<file path="src/rtl/shift_chain_reader.sv">
// Frame reader for a daisy-chain of 74HC165-style PISO shift registers (shld/serclk/serin).
// Build option SHIFT_CHAIN_CONTINUOUS_EN: frames run back-to-back from reset release, start ignored.
`timescale 1ns/1ps
module shift_chain_reader #(
  parameter int WIDTH  = 8,
  parameter int CHAINS = 2,
  parameter int DIV    = 1,
  parameter int CW     = $clog2(WIDTH*CHAINS+1)
) (
  input  logic                      clk,
  input  logic                      reset,
  input  logic                      start,
  input  logic                      serin,
  output logic                      shld,
  output logic                      serclk,
  output logic                      busy,
  output logic                      done,
  output logic [CW-1:0]             count,
  output logic [WIDTH*CHAINS-1:0]   data_out
);

  localparam int TOTAL = WIDTH * CHAINS;
  localparam int DW    = $clog2(2 * DIV);

  localparam logic [2:0] S_IDLE = 3'd0;
  localparam logic [2:0] S_LOAD = 3'd1;
  localparam logic [2:0] S_LO   = 3'd2;
  localparam logic [2:0] S_HI   = 3'd3;
  localparam logic [2:0] S_DONE = 3'd4;

  localparam logic [DW-1:0] LOAD_LAST  = DW'(2 * DIV - 1);
  localparam logic [DW-1:0] PHASE_LAST = DW'(DIV - 1);
  localparam logic [CW-1:0] LAST_BIT   = CW'(TOTAL - 1);

  logic [2:0]       state;
  logic [DW-1:0]    div_cnt;
  logic [TOTAL-1:0] sreg;
  logic [TOTAL-1:0] sreg_nxt;
  logic             go;

`ifdef SHIFT_CHAIN_CONTINUOUS_EN
  assign go = start | 1'b1;
`else
  assign go = start;
`endif

  // First bit sampled ends up in the MSB once all TOTAL bits are in.
  assign sreg_nxt = {sreg[TOTAL-2:0], serin};

  always_ff @(posedge clk) begin
    if (reset) begin
      state    <= S_IDLE;
      shld     <= 1'b1;
      serclk   <= 1'b0;
      busy     <= 1'b0;
      done     <= 1'b0;
      count    <= '0;
      data_out <= '0;
      sreg     <= '0;
      div_cnt  <= '0;
    end else begin
      done <= 1'b0;
      case (state)
        S_IDLE, S_DONE: begin
          serclk  <= 1'b0;
          div_cnt <= '0;
          if (go) begin
            state <= S_LOAD;
            shld  <= 1'b0;
            busy  <= 1'b1;
            count <= '0;
          end else begin
            state <= S_IDLE;
            shld  <= 1'b1;
            busy  <= 1'b0;
          end
        end
        S_LOAD: begin
          if (div_cnt == LOAD_LAST) begin
            state   <= S_LO;
            shld    <= 1'b1;
            div_cnt <= '0;
          end else begin
            div_cnt <= div_cnt + DW'(1);
          end
        end
        S_LO: begin
          if (div_cnt == PHASE_LAST) begin
            div_cnt <= '0;
            sreg    <= sreg_nxt;
            count   <= count + CW'(1);
            if (count == LAST_BIT) begin
              state    <= S_DONE;
              done     <= 1'b1;
              busy     <= 1'b0;
              data_out <= sreg_nxt;
            end else begin
              state  <= S_HI;
              serclk <= 1'b1;
            end
          end else begin
            div_cnt <= div_cnt + DW'(1);
          end
        end
        S_HI: begin
          if (div_cnt == PHASE_LAST) begin
            state   <= S_LO;
            serclk  <= 1'b0;
            div_cnt <= '0;
          end else begin
            div_cnt <= div_cnt + DW'(1);
          end
        end
        default: begin
          state  <= S_IDLE;
          shld   <= 1'b1;
          serclk <= 1'b0;
          busy   <= 1'b0;
        end
      endcase
    end
  end

endmodule

</file>
<file path="config.mk">
export PLATFORM = asap7
export DESIGN_NAME = shift_chain_reader
export DESIGN_NICKNAME = d
export VERILOG_FILES = /design/src/rtl/shift_chain_reader.sv
export SDC_FILE = /design/constraint.sdc
export NUM_CORES = 1
export LEC_CHECK = 0
export BUFFER_PORTS_ARGS = -buffer_cell BUFx2_ASAP7_75t_R
export CAP_MARGIN = 10
export CORE_ASPECT_RATIO = 0.7
export CORE_MARGIN = 1
export CORE_UTILIZATION = 30
export CORNER = BC
export DETAILED_ROUTE_END_ITERATION = 6
export PLACE_DENSITY = 0.48
export SLEW_MARGIN = 0
export SYNTH_ARGS = -nofsm -noshare
export SYNTH_HDL_FRONTEND = slang
export SYNTH_SLANG_ARGS = --single-unit
</file>
<file path="constraint.sdc">
# times in ps, capacitances in fF
create_clock -name clk -period 285 [get_ports clk]
set_input_delay 42.75 -clock clk [delete_from_list [all_inputs] [get_ports clk]]
set_output_delay 42.75 -clock clk [all_outputs]
set_load 2 [all_outputs]
</file>
* Word-level counts from Yosys, hierarchy flattened *
Index checks and enable logic that the tools add are counted.
Widths: inputs -> output; s select.

storage, ports and cells
  register bits = 44
  bits of input ports = 4
  output and inout port bits = 25
  logic and storage cells = 65

operators by class
  add/subtract/negate cells = 2
  equality and inequality tests = 11
  muxes and demuxes = 24
  bitwise logic cells = 5
  reductions and logical operators = 14

operators with widths
  cell                 number
  $mux 1               12
  $mux 3               4
  $ne 2x2->1 const B   6
  $pmux 1 s3           4
  $pmux 3 s4           1
  $reduce_and 3->1     4
  $mux 5               2
  $pmux 5 s2           1
  $eq 3x2->1 const B   2
  $reduce_or 2->1      3
  $add 5x1->5 const B  1
  $eq 5x4->1 const B   1
  $not 1->1            5
  $reduce_and 2->1     2
  $reduce_and 4->1     1
  $eq 3x1->1 const B   1
  $eq 3x3->1 const B   1
  $logic_not 3->1      1
  $reduce_bool 3->1    1
  $reduce_or 3->1      1
  $reduce_bool 2->1    1
  $add 1x1->1 const B  1

* Logic depth before layout (Yosys ltp) *
Gate-level depths: netlist (run 1).

  word-level depth = 4
  gate-level depth with buffers = 6
  depth with buffers taken out = 4

* Worst setup path after synthesis (run 1) *
Ideal clock, no wire load.

  path type = register -> register
  start = reg state[1]
  end = reg data_out[13]
  setup time = 15.2 ps
  arrival = 149.2 ps
  data required time = 269.8 ps
  setup slack = 120.6 ps
  stages on the path, launching flop included = 7
  path buffers = 2
  cells stage by stage = DFFHQNx1 INVx2 AND4x1 BUFx6f BUFx6f AO21x1 OA211x2

on the way
  cells in the longest elaborated chain, start to end = 2

ends and longest elaborated chain
  what                        RTL line  source
  start, declared             35        logic [2:0] state;
  start signal, assigned      52        state <= S_IDLE;
  start signal, assigned      68        state <= S_LOAD;
  start signal, assigned      73        state <= S_IDLE;
  $eq 3x2->1                  63        case (state)
  $reduce_and 3->1 (no line)  --
  end signal, assigned        96        data_out <= sreg_nxt;
  end, declared               19        output logic [WIDTH*CHAINS-1:0] data_out

No other way between the ends.
A chain may end at the register's enable or synchronous reset.

* Final worst setup path (run 1) *
  start = reg state[0]
  end = reg data_out[8]

Same word-level chain as after synthesis.

==> results of run 1 <==
-- how the worst min path moves through the flow --
stage | endpoint | start | slack, ps | depth (start not counted)
after floorplan | count[2] | reset | 37 | 1
after detailed placement | busy | busy | 49 | 2
after CTS | count[2] | reset | 11 | 2
after global placement | busy | busy | 48 | 2
after global routing | count[2] | reset | 10 | 2
final | count[2] | reset | 12 | 2
-- worst max-delay path: stages (launching register included) --
cell,delay (ps)
DFFHQNx1,68
AND4x1,34
BUFx6f,26
NAND2x2,29
OA211x2,31
-- area by class of cell --
class / count / area share
Sequential cell: 44 / 0.402
Multi-Input combinational cell: 117 / 0.382
Timing Repair Buffer: 31 / 0.0741
Inverter: 45 / 0.0626
Tap cell: 60 / 0.0549
Clock buffer: 8 / 0.0242
-- stage by stage --
step,instance area [µm²],worst slack (ps)
floorplan,28.8,121
CTS,31.9,89.0
global placement,31.1,85.9
global route,31.9,79.7
finish,31.9,82.6
detailed placement,31.1,85.7
-- registers in the layout, summed over array words and instances (netlist names) --
| signal | count |
|---|---|
| data_out | 16 |
| div_cnt | 1 |
| busy | 1 |
| count | 5 |
| state | 3 |
| done | 1 |
| shld | 1 |
| sreg | 15 |
| serclk | 1 |
-- layer usage --
| layer | wire length (µm) | GRT usage |
|---|---|---|
| M2 | 266 | 0.123 |
| M3 | 204 | 0.0726 |
| M4 | 31 | 0.0206 |
| M5 | 22 | 0.0197 |
| M6 | 0 | 0 |
| M7 | 0 | 0 |
-- power groups by stage --
| stage | combinational [W] | sequential (W) | clock (W) |
|---|---|---|---|
| 3_3_place_gp | 0.0000358 | 0.000254 | 0 |
| 2_1_floorplan | 0.0000351 | 0.000251 | 0 |
| 5_1_grt | 0.0000379 | 0.000245 | 0.000144 |
| 6_report | 0.0000358 | 0.000245 | 0.000135 |
| 4_1_cts | 0.0000359 | 0.000245 | 0.000138 |
| 3_5_place_dp | 0.0000356 | 0.000254 | 0 |
-- placed cells by master (no fill, tap or decap), types with 2 or more instances in the layout --
master	netlist	final
AND3x1	6	6
AND4x1	4	4
AO21x1	19	19
BUFx2	5	30
BUFx3	1	2
BUFx4	0	5
DFFHQNx1	44	44
INVx1	43	43
INVx2	2	2
NAND2x1	20	20
NOR2x1	2	2
OA211x2	37	37
OA21x2	6	6
OAI21x1	3	3
OR2x2	3	3
OR3x1	3	3
OR3x4	2	2
OR5x1	2	2
-- kinds of logic (layout without fill, tap and decap cells) --
kind of cell	after synthesis	after routing	share of synthesized area
AOI/OAI and AO/OA	70	70	0.265
and+or+nand+nor	47	47	0.157
DFF	44	44	0.445
buffers and inverters	61	84	0.133
==> flow_metrics.tcl, run 1 <==
set metrics [dict create \
    power.switching_w 0.000101 \
    die_w_um 13.7 \
    syn_avg_cell_area_um2 0.130 \
    ys_seq_elements 44 \
    r2r_cells 4 \
    crit_end "data_out[8]" \
    fin_tns_setup_ps 0 \
    cap_violations 0 \
    finalPower_w 0.000416 \
    min_path_type "in -> reg" \
    syn_inst 222 \
    grt.total_usage 0.0478 \
    coreArea_um2 94.5 \
    fin_nets 248 \
    synthesis.area_um2 28.8 \
    synthDistinctLibCells 29 \
    drive_gt1_frac 0.384 \
    slew_headroom 0.775 \
    diodes 0 \
    dr.first_iter.drc_count 71 \
    power_frac_seq 0.589 \
    internal-power_w 0.000314 \
    synth.net_count 226 \
    drc 0 \
    ys_seq_area_frac 0.445 \
    rrSetupSlack_ps 83 \
    async_reset_ff_frac 0 \
    crit_type "reg -> reg" \
    start_util 0.305 \
    ir_worst_vdd_uv 2500 \
    timing.rr.start "state[0]" \
    rsz0062_at_grt "no" \
    r2r_end "data_out[8]" \
    io-pin-count 29 \
    total_leakage_power_nw 21.8 \
    die_h_um 10.2 \
    finalCriticalPeriod_ps 202 \
    cts-root-buf "BUFx4" \
    synth_most_common_cell "DFFHQNx1" \
    ant_nets 0 \
    yosysTopAreaCell "DFFHQNx1" \
    cts-buffers-inserted 5 \
    routed_wl_um 525 \
    numPortBuffers 28 \
    fin_util 0.338 \
    crit_fanout 44 \
    clock_path_buffers 2 \
    period_share 0.710 \
    synth_area_leaders "DFFHQNx1, OA211x2, INVx1" \
    critPathCaptureType "flip-flop" \
    critical_path_required_ps 326 \
    hold_viol_final 0 \
    die_area_um2 140 \
    final.fill_count 470 \
    vias_per_cell 6.35 \
    detail_route.first_pass.iterations 4 \
    switching_share 0.244 \
    wire_per_inst_um 1.72 \
    grt_overflow 0 \
    grt_first_pass_wirelength_um 845 \
    pwr-share-comb 0.086 \
    slew_violations 0 \
    vias 1936 \
    crit_start "state[0]" \
    worstSkewPairLatency_ps 43 \
    outcome "finished, final reports clean" \
    regArea_um2 12.8 \
    multi_input_area_um2 12.2 \
    grt_start_max_net_pins 45 \
    dp_cells 297 \
    start_kind "flip-flop" \
    crit_arrival_ps 243 \
    syn_to_final_growth_pct 10.6 \
    timing.hold.ws_ps 12.3 \
    htree_levels 2 \
    clkPwrFrac 0.325 \
    skew_ps 2.73 \
    postCtsHoldBufs 0 \
    post_cts_resized 0 \
    place.gp.congestion 0.545 \
    cts_tree "done" \
    synth_warnings 1 \
    ys.flop_type "DFFHQNx1" \
    p_per_area_nw_per_um2 13000 \
    core.rowCount 30 \
    synthTopCellsByCount "DFFHQNx1, INVx1, OA211x2, NAND2x1, AO21x1" \
    postCtsSetupBuffers 0 \
    cts_sinks 44 \
    clock.fmax_mhz 4940 \
    finalSetupViolCount 0 \
    yosysTopAreaCellShare 0.445 \
    tightest_slew_ps 71.8 \
    clk_pin_slew_worst_paths_ps 19 \
    dp_hpwl_um 345 \
    fin_cells 305 \
    grt_pass1_vias 1790 \
]
No activity file was read; power rests on OpenSTA's default activity.
==> run 2: changes to the inputs <==
ABC_AREA = 1   (was unset)
clock period = 210 ps   (was 285 ps; I/O delays follow)
==> run 2 against run 1 <==
Register-to-register slack worse by 58 ps. Maximum frequency is 9.4% higher. Sequential share of layout area is 1.9 points lower. Hold slack worse by 8.1 ps. Sequential cell count stayed put. First-iteration DRC count is 63% lower. Global-route usage is 0.30 points lower. Clock power is 36% higher. Critical endpoint is now data_out[4]. Largest cell class is now multi-input gates. Largest power group unchanged. Highest routed layer unchanged.
==> flow_metrics.tcl, run 2 <==
set metrics [dict create \
    place.gp.congestion 0.513 \
    drive_gt1_frac 0.287 \
    routed_wl_um 471 \
    cts-buffers-inserted 5 \
    wire_per_inst_um 1.48 \
    cts-root-buf "BUFx4" \
    grt.total_usage 0.0448 \
    finalPower_w 0.000768 \
    yosysTopAreaCell "DFFHQNx1" \
    worstSkewPairLatency_ps 43 \
    postCtsSetupBuffers 0 \
    min_path_type "in -> reg" \
    postCtsHoldBufs 0 \
    dr.first_iter.drc_count 26 \
    holdPathEnd "sreg[0]" \
    holdPathStages 3 \
    synth_most_common_cell "DFFHQNx1" \
    ir_worst_vdd_uv 3680 \
    vias_per_cell 5.53 \
    synth.net_count 229 \
    ys_seq_elements 44 \
    die_w_um 13.8 \
    synthDistinctLibCells 19 \
    async_reset_ff_frac 0 \
    largest_registers "data_out: 16 flops, sreg: 15 flops, count: 5 flops" \
    synth_area_leaders "DFFHQNx1, AOI21x1, NAND2x1" \
    fin_nets 261 \
    cap_violations 0 \
    place_area_um2 32.7 \
    layout_commonest_cell "DFFHQNx1" \
    tightest_slew_ps 84.4 \
    ys_seq_area_frac 0.439 \
    numPortBuffers 28 \
    final_cell_mix "DFFHQNx1, AOI21x1, INVx1, NAND2x1, BUFx2" \
    grt_pass1_vias 1650 \
    slew_headroom 0.736 \
    final_area_um2 33.4 \
    rrSetupSlack_ps 25 \
    coreArea_um2 95.4 \
    wl_m3_um 182 \
    drt-m2-wl_um 242 \
    start_kind "flip-flop" \
    hold_viol_final 0 \
    yosysTopAreaCellShare 0.439 \
    total_leakage_power_nw 20.2 \
    diodes 0 \
    syn_avg_cell_area_um2 0.130 \
    syn_inst 225 \
    highest_layer "M5" \
    cts_tree "done" \
    grt_first_pass_wirelength_um 817 \
    start_util 0.307 \
    crit_arrival_ps 215 \
    vias 1758 \
    crit_type "reg -> reg" \
    clock.fmax_mhz 5400 \
    htree_levels 2 \
    clk_pin_slew_worst_paths_ps 19 \
    setup_ws_ps 25.0 \
    post_cts_resized 0 \
    finalSetupViolCount 0 \
    regMostFlops "data_out" \
    place_ws_ps 24.3 \
    rsz0062_at_grt "no" \
    critical_path_required_ps 240 \
    period_share 0.881 \
    crit_fanout 32 \
    final.fill_count 465 \
    fin_tns_setup_ps 0 \
    dp_hpwl_um 339 \
    synthTopCellsByCount "DFFHQNx1, AOI21x1, INVx1, NAND2x1, AO21x1" \
    grt_overflow 0 \
    detail_route.first_pass.iterations 2 \
    slew_violations 0 \
    ys.flop_type "DFFHQNx1" \
    grt_start_max_net_pins 33 \
    skew_ps 2.33 \
    drc 0 \
    r2r_cells 7 \
    finalCriticalPeriod_ps 185 \
    ant_nets 0 \
    crit_start "count[0]" \
    critPathCaptureType "flip-flop" \
    synth_warnings 1 \
    r2r_end "data_out[4]" \
    cts_sinks 44 \
    io-pin-count 29 \
    syn_to_final_growth_pct 14.4 \
    synthesis.area_um2 29.2 \
    clock_path_buffers 2 \
    route.m4.wl_um 34 \
    timing.rr.start "count[0]" \
    die_h_um 10.3 \
    core.rowCount 30 \
    outcome "finished, final reports clean" \
    largest_reg_flops 16 \
    p_per_area_nw_per_um2 23000 \
    die_area_um2 142 \
    hold_start "serin" \
]
## run 2: cell count changes in the layout (fill, tap and decap cells not counted), sizes merged, moves of 4 or more
| cell | delta |
|---|---|
| OAI21 | +5 |
| INV | -9 |
| NOR2 | +6 |
| AND3 | -5 |
| OR2 | +12 |
| OA211 | -37 |
| NAND2 | +14 |
| OR3 | -5 |
| AND4 | -4 |
| AOI21 | +37 |
## run 2: layout make-up
class                   instances  area [µm²]  share of cell area
flip-flops and latches         44        12.8               0.384
multi-input cells             136        13.8               0.414
repair buffers                 34        2.62              0.0785
inverters                      36        1.63              0.0488
clock buffers                   8       0.773              0.0231
well taps                      60        1.75              0.0523
## run 2: worst max path at each step
stage                     cells past startpoint           to  slack [ps]
after detailed placement                      7  data_out[7]          24
after global placement                        7  data_out[7]          27
final                                         7  data_out[4]          25
after global routing                          7  data_out[5]          14
after CTS                                     7  data_out[7]          26
after floorplan                               7     sreg[10]          36
## run 2: report_power, final
part	switching (W)	total, W	internal, W
Clock	0.000102	0.000183	0.0000809
Combinational	0.000113	0.000181	0.0000681
Sequential	0.0000320	0.000405	0.000373
Total	0.000247	0.000768	0.000522
## run 2: worst max-delay path, stage by stage (launching register included)
cell	delay, ps
DFFHQNx1	48
NOR2x1	17
NAND2x1	17
NOR2x1	22
NAND2x2	15
BUFx6f	25
NAND2x1	12
AOI21x1	9
## run 2: kinds of logic (layout without fill, tap and decap cells)
family | after synthesis | count (layout) | synth area share
AO/OA/AOI/OAI | 68 | 68 | 0.252
XOR/XNOR | 1 | 1 | 0.00548
buffers and inverters | 45 | 78 | 0.0882
flip-flops | 44 | 44 | 0.439
AND/OR/NAND/NOR | 67 | 67 | 0.216
## run 2: metrics by stage
stage                      util  cells  hold WS [ps]
after global placement    0.343    310          35.8
after detailed placement  0.343    310          36.2
final                     0.351    318          4.26
after global routing      0.351    318          3.80
after CTS                 0.351    318          2.94
after floorplan               -    225          34.2
## run 2: layer usage
metal | vias to the layer above | track usage
M1 | 765 | -
M2 | 910 | 0.121
M3 | 65 | 0.0652
M4 | 18 | 0.0238
M5 | 0 | 0.0134
M6 | 0 | 0
M7 | - | 0
==> run 3: changes to the inputs <==
clock period = 190 ps   (was 210 ps; I/O delays follow)
==> run 3 against run 2 <==
Highest routed layer unchanged. Sequential cell count did not move. Setup slack got worse by 19 ps. Largest cell class unchanged. Combinational power rose by 14%. Critical path type unchanged. Sequential share of layout area fell by 0.61 points. Cell count is 0.94% higher.
==> flow_metrics.tcl, run 3 (synthesized netlist as in run 2, its figures left out) <==
set metrics [dict create \
    vias_per_cell 5.52 \
    min_path_type "in -> reg" \
    p_per_area_nw_per_um2 25600 \
    grt_overflow 0 \
    diodes 0 \
    grt.total_usage 0.0451 \
    clkPwrFrac 0.249 \
    largest_registers "data_out: 16 flops, sreg: 15 flops, count: 5 flops" \
    grt_pass1_vias 1831 \
    die_area_um2 142 \
    dp_hpwl_um 346 \
    internal-power_w 0.000598 \
    clk_pin_slew_worst_paths_ps 18 \
    routed_wl_um 475 \
    regMostFlops "data_out" \
    r2r_cells 8 \
    clock_path_buffers 2 \
    crit_arrival_ps 216 \
    holdPathStages 3 \
    core.rowCount 30 \
    finalCriticalPeriod_ps 184 \
    vias 1773 \
    grt_first_pass_wirelength_um 836 \
    hold_viol_final 0 \
    cts_tree "done" \
    skew_ps 2.14 \
    cap_violations 0 \
    numPortBuffers 28 \
    ant_nets 0 \
    finalSetupViolCount 0 \
    power.switching_w 0.000272 \
    cts-root-buf "BUFx4" \
    cts_sinks 44 \
    die_w_um 13.8 \
    slew_violations 0 \
    worstSkewPairLatency_ps 42 \
    start_kind "flip-flop" \
    dr.first_iter.drc_count 21 \
    rsz0062_at_grt "no" \
    tightest_slew_ps 49.8 \
    crit_fanout 32 \
    largest_reg_flops 16 \
    crit_type "reg -> reg" \
    slew_headroom 0.845 \
    ir_worst_vdd_uv 4270 \
    io-pin-count 29 \
    clock.fmax_mhz 5440 \
    cts-buffers-inserted 5 \
    drc 0 \
    outcome "finished, final reports clean" \
    grt_start_max_net_pins 33 \
    layout_commonest_cell "DFFHQNx1" \
    fin_cells 321 \
    detail_route.first_pass.iterations 3 \
    period_share 0.968 \
    start_util 0.307 \
    power_frac_seq 0.514 \
    dp_cells 312 \
    total_leakage_power_nw 20.8 \
    drive_gt1_frac 0.299 \
    final_cell_mix "DFFHQNx1, AOI21x1, INVx1, NAND2x1, BUFx2" \
    critPathCaptureType "flip-flop" \
    coreArea_um2 95.4 \
    pwr-share-comb 0.237 \
    fin_tns_setup_ps 0 \
    fin_nets 265 \
    place.gp.congestion 0.511 \
    critical_path_required_ps 222 \
    die_h_um 10.3 \
    htree_levels 2 \
    syn_to_final_growth_pct 16.2 \
    switching_share 0.313 \
    wire_per_inst_um 1.48 \
]
==> run 3: cell types whose count changed in the layout (fill, tap and decap cells not counted) <==
| cell | before | now |
|---|---|---|
| BUFx6f | 1 | 3 |
| BUFx12 | 0 | 1 |
| BUFx2 | 30 | 31 |
| BUFx4f | 1 | 0 |
| NOR2x1 | 7 | 6 |
| NOR2x2 | 2 | 3 |
==> run 3: power by group through the flow <==
stage	sequential [W]	clock [W]	combinational, W
CTS	0.000448	0.000224	0.000209
finish	0.000447	0.000217	0.000206
detailed placement	0.000461	0	0.000207
floorplan	0.000459	0	0.000174
global placement	0.000462	0	0.000209
global route	0.000449	0.000234	0.000219
==> run 3: path summary, 6_finish.rpt <==
kind,startpoint,end,slack [ps]
setup / recovery,state[2],data_out[10],6
hold / removal,reset,busy,7
setup reg to reg,state[2],data_out[10],6
hold reg to reg,sreg[14],sreg[14],36
==> run 3: repair_timing <==
| item | CTS | global route |
|---|---|---|
| hold endpoints to repair | 2 | 0 |
| endpoints found under the setup margin | 0 | 14 |
| resized for setup | 0 | 1 |
| setup buffers | 0 | 0 |
| hold buffers | 2 | 0 |
==> run 3: layer usage <==
metal / wire length, µm / vias to the layer above / GRT usage
M1: - / 772 / -
M2: 241 / 922 / 0.116
M3: 186 / 61 / 0.0704
M4: 34 / 18 / 0.0230
M5: 12 / 0 / 0.0145
M6: 0 / 0 / 0
M7: 0 / - / 0
==> run 3: final cells by class <==
cell class	instances	area (µm²)
clock buffer	7	0.816
fill	461	61.4
inverter	36	1.63
multi-input combinational	136	13.9
sequential	44	12.8
tap	60	1.75
timing repair buffer	38	3.06
==> run 3: stage by stage <==
stage          total power [W]  cell area, µm²  hold slack, ps   util  setup slack [ps]
5_1_grt               0.000902            34.0            5.96  0.356              1.39
2_1_floorplan         0.000633            29.2            31.2      -              16.3
6_report              0.000870            34.0            6.52  0.356              6.04
3_5_place_dp          0.000668            33.0            36.1  0.346              3.61
4_1_cts               0.000881            33.9            5.48  0.356              5.97
3_3_place_gp          0.000670            33.0            35.7  0.346              7.27
==> run 3: critical path: stages (launching register included) <==
cell and delay [ps]:
DFFHQNx1 49, INVx3 10, NOR2x2 12, NAND2x2 15
NOR2x2 13, NAND2x2 7, BUFx6f 21, OR2x2 26
AOI21x1 8
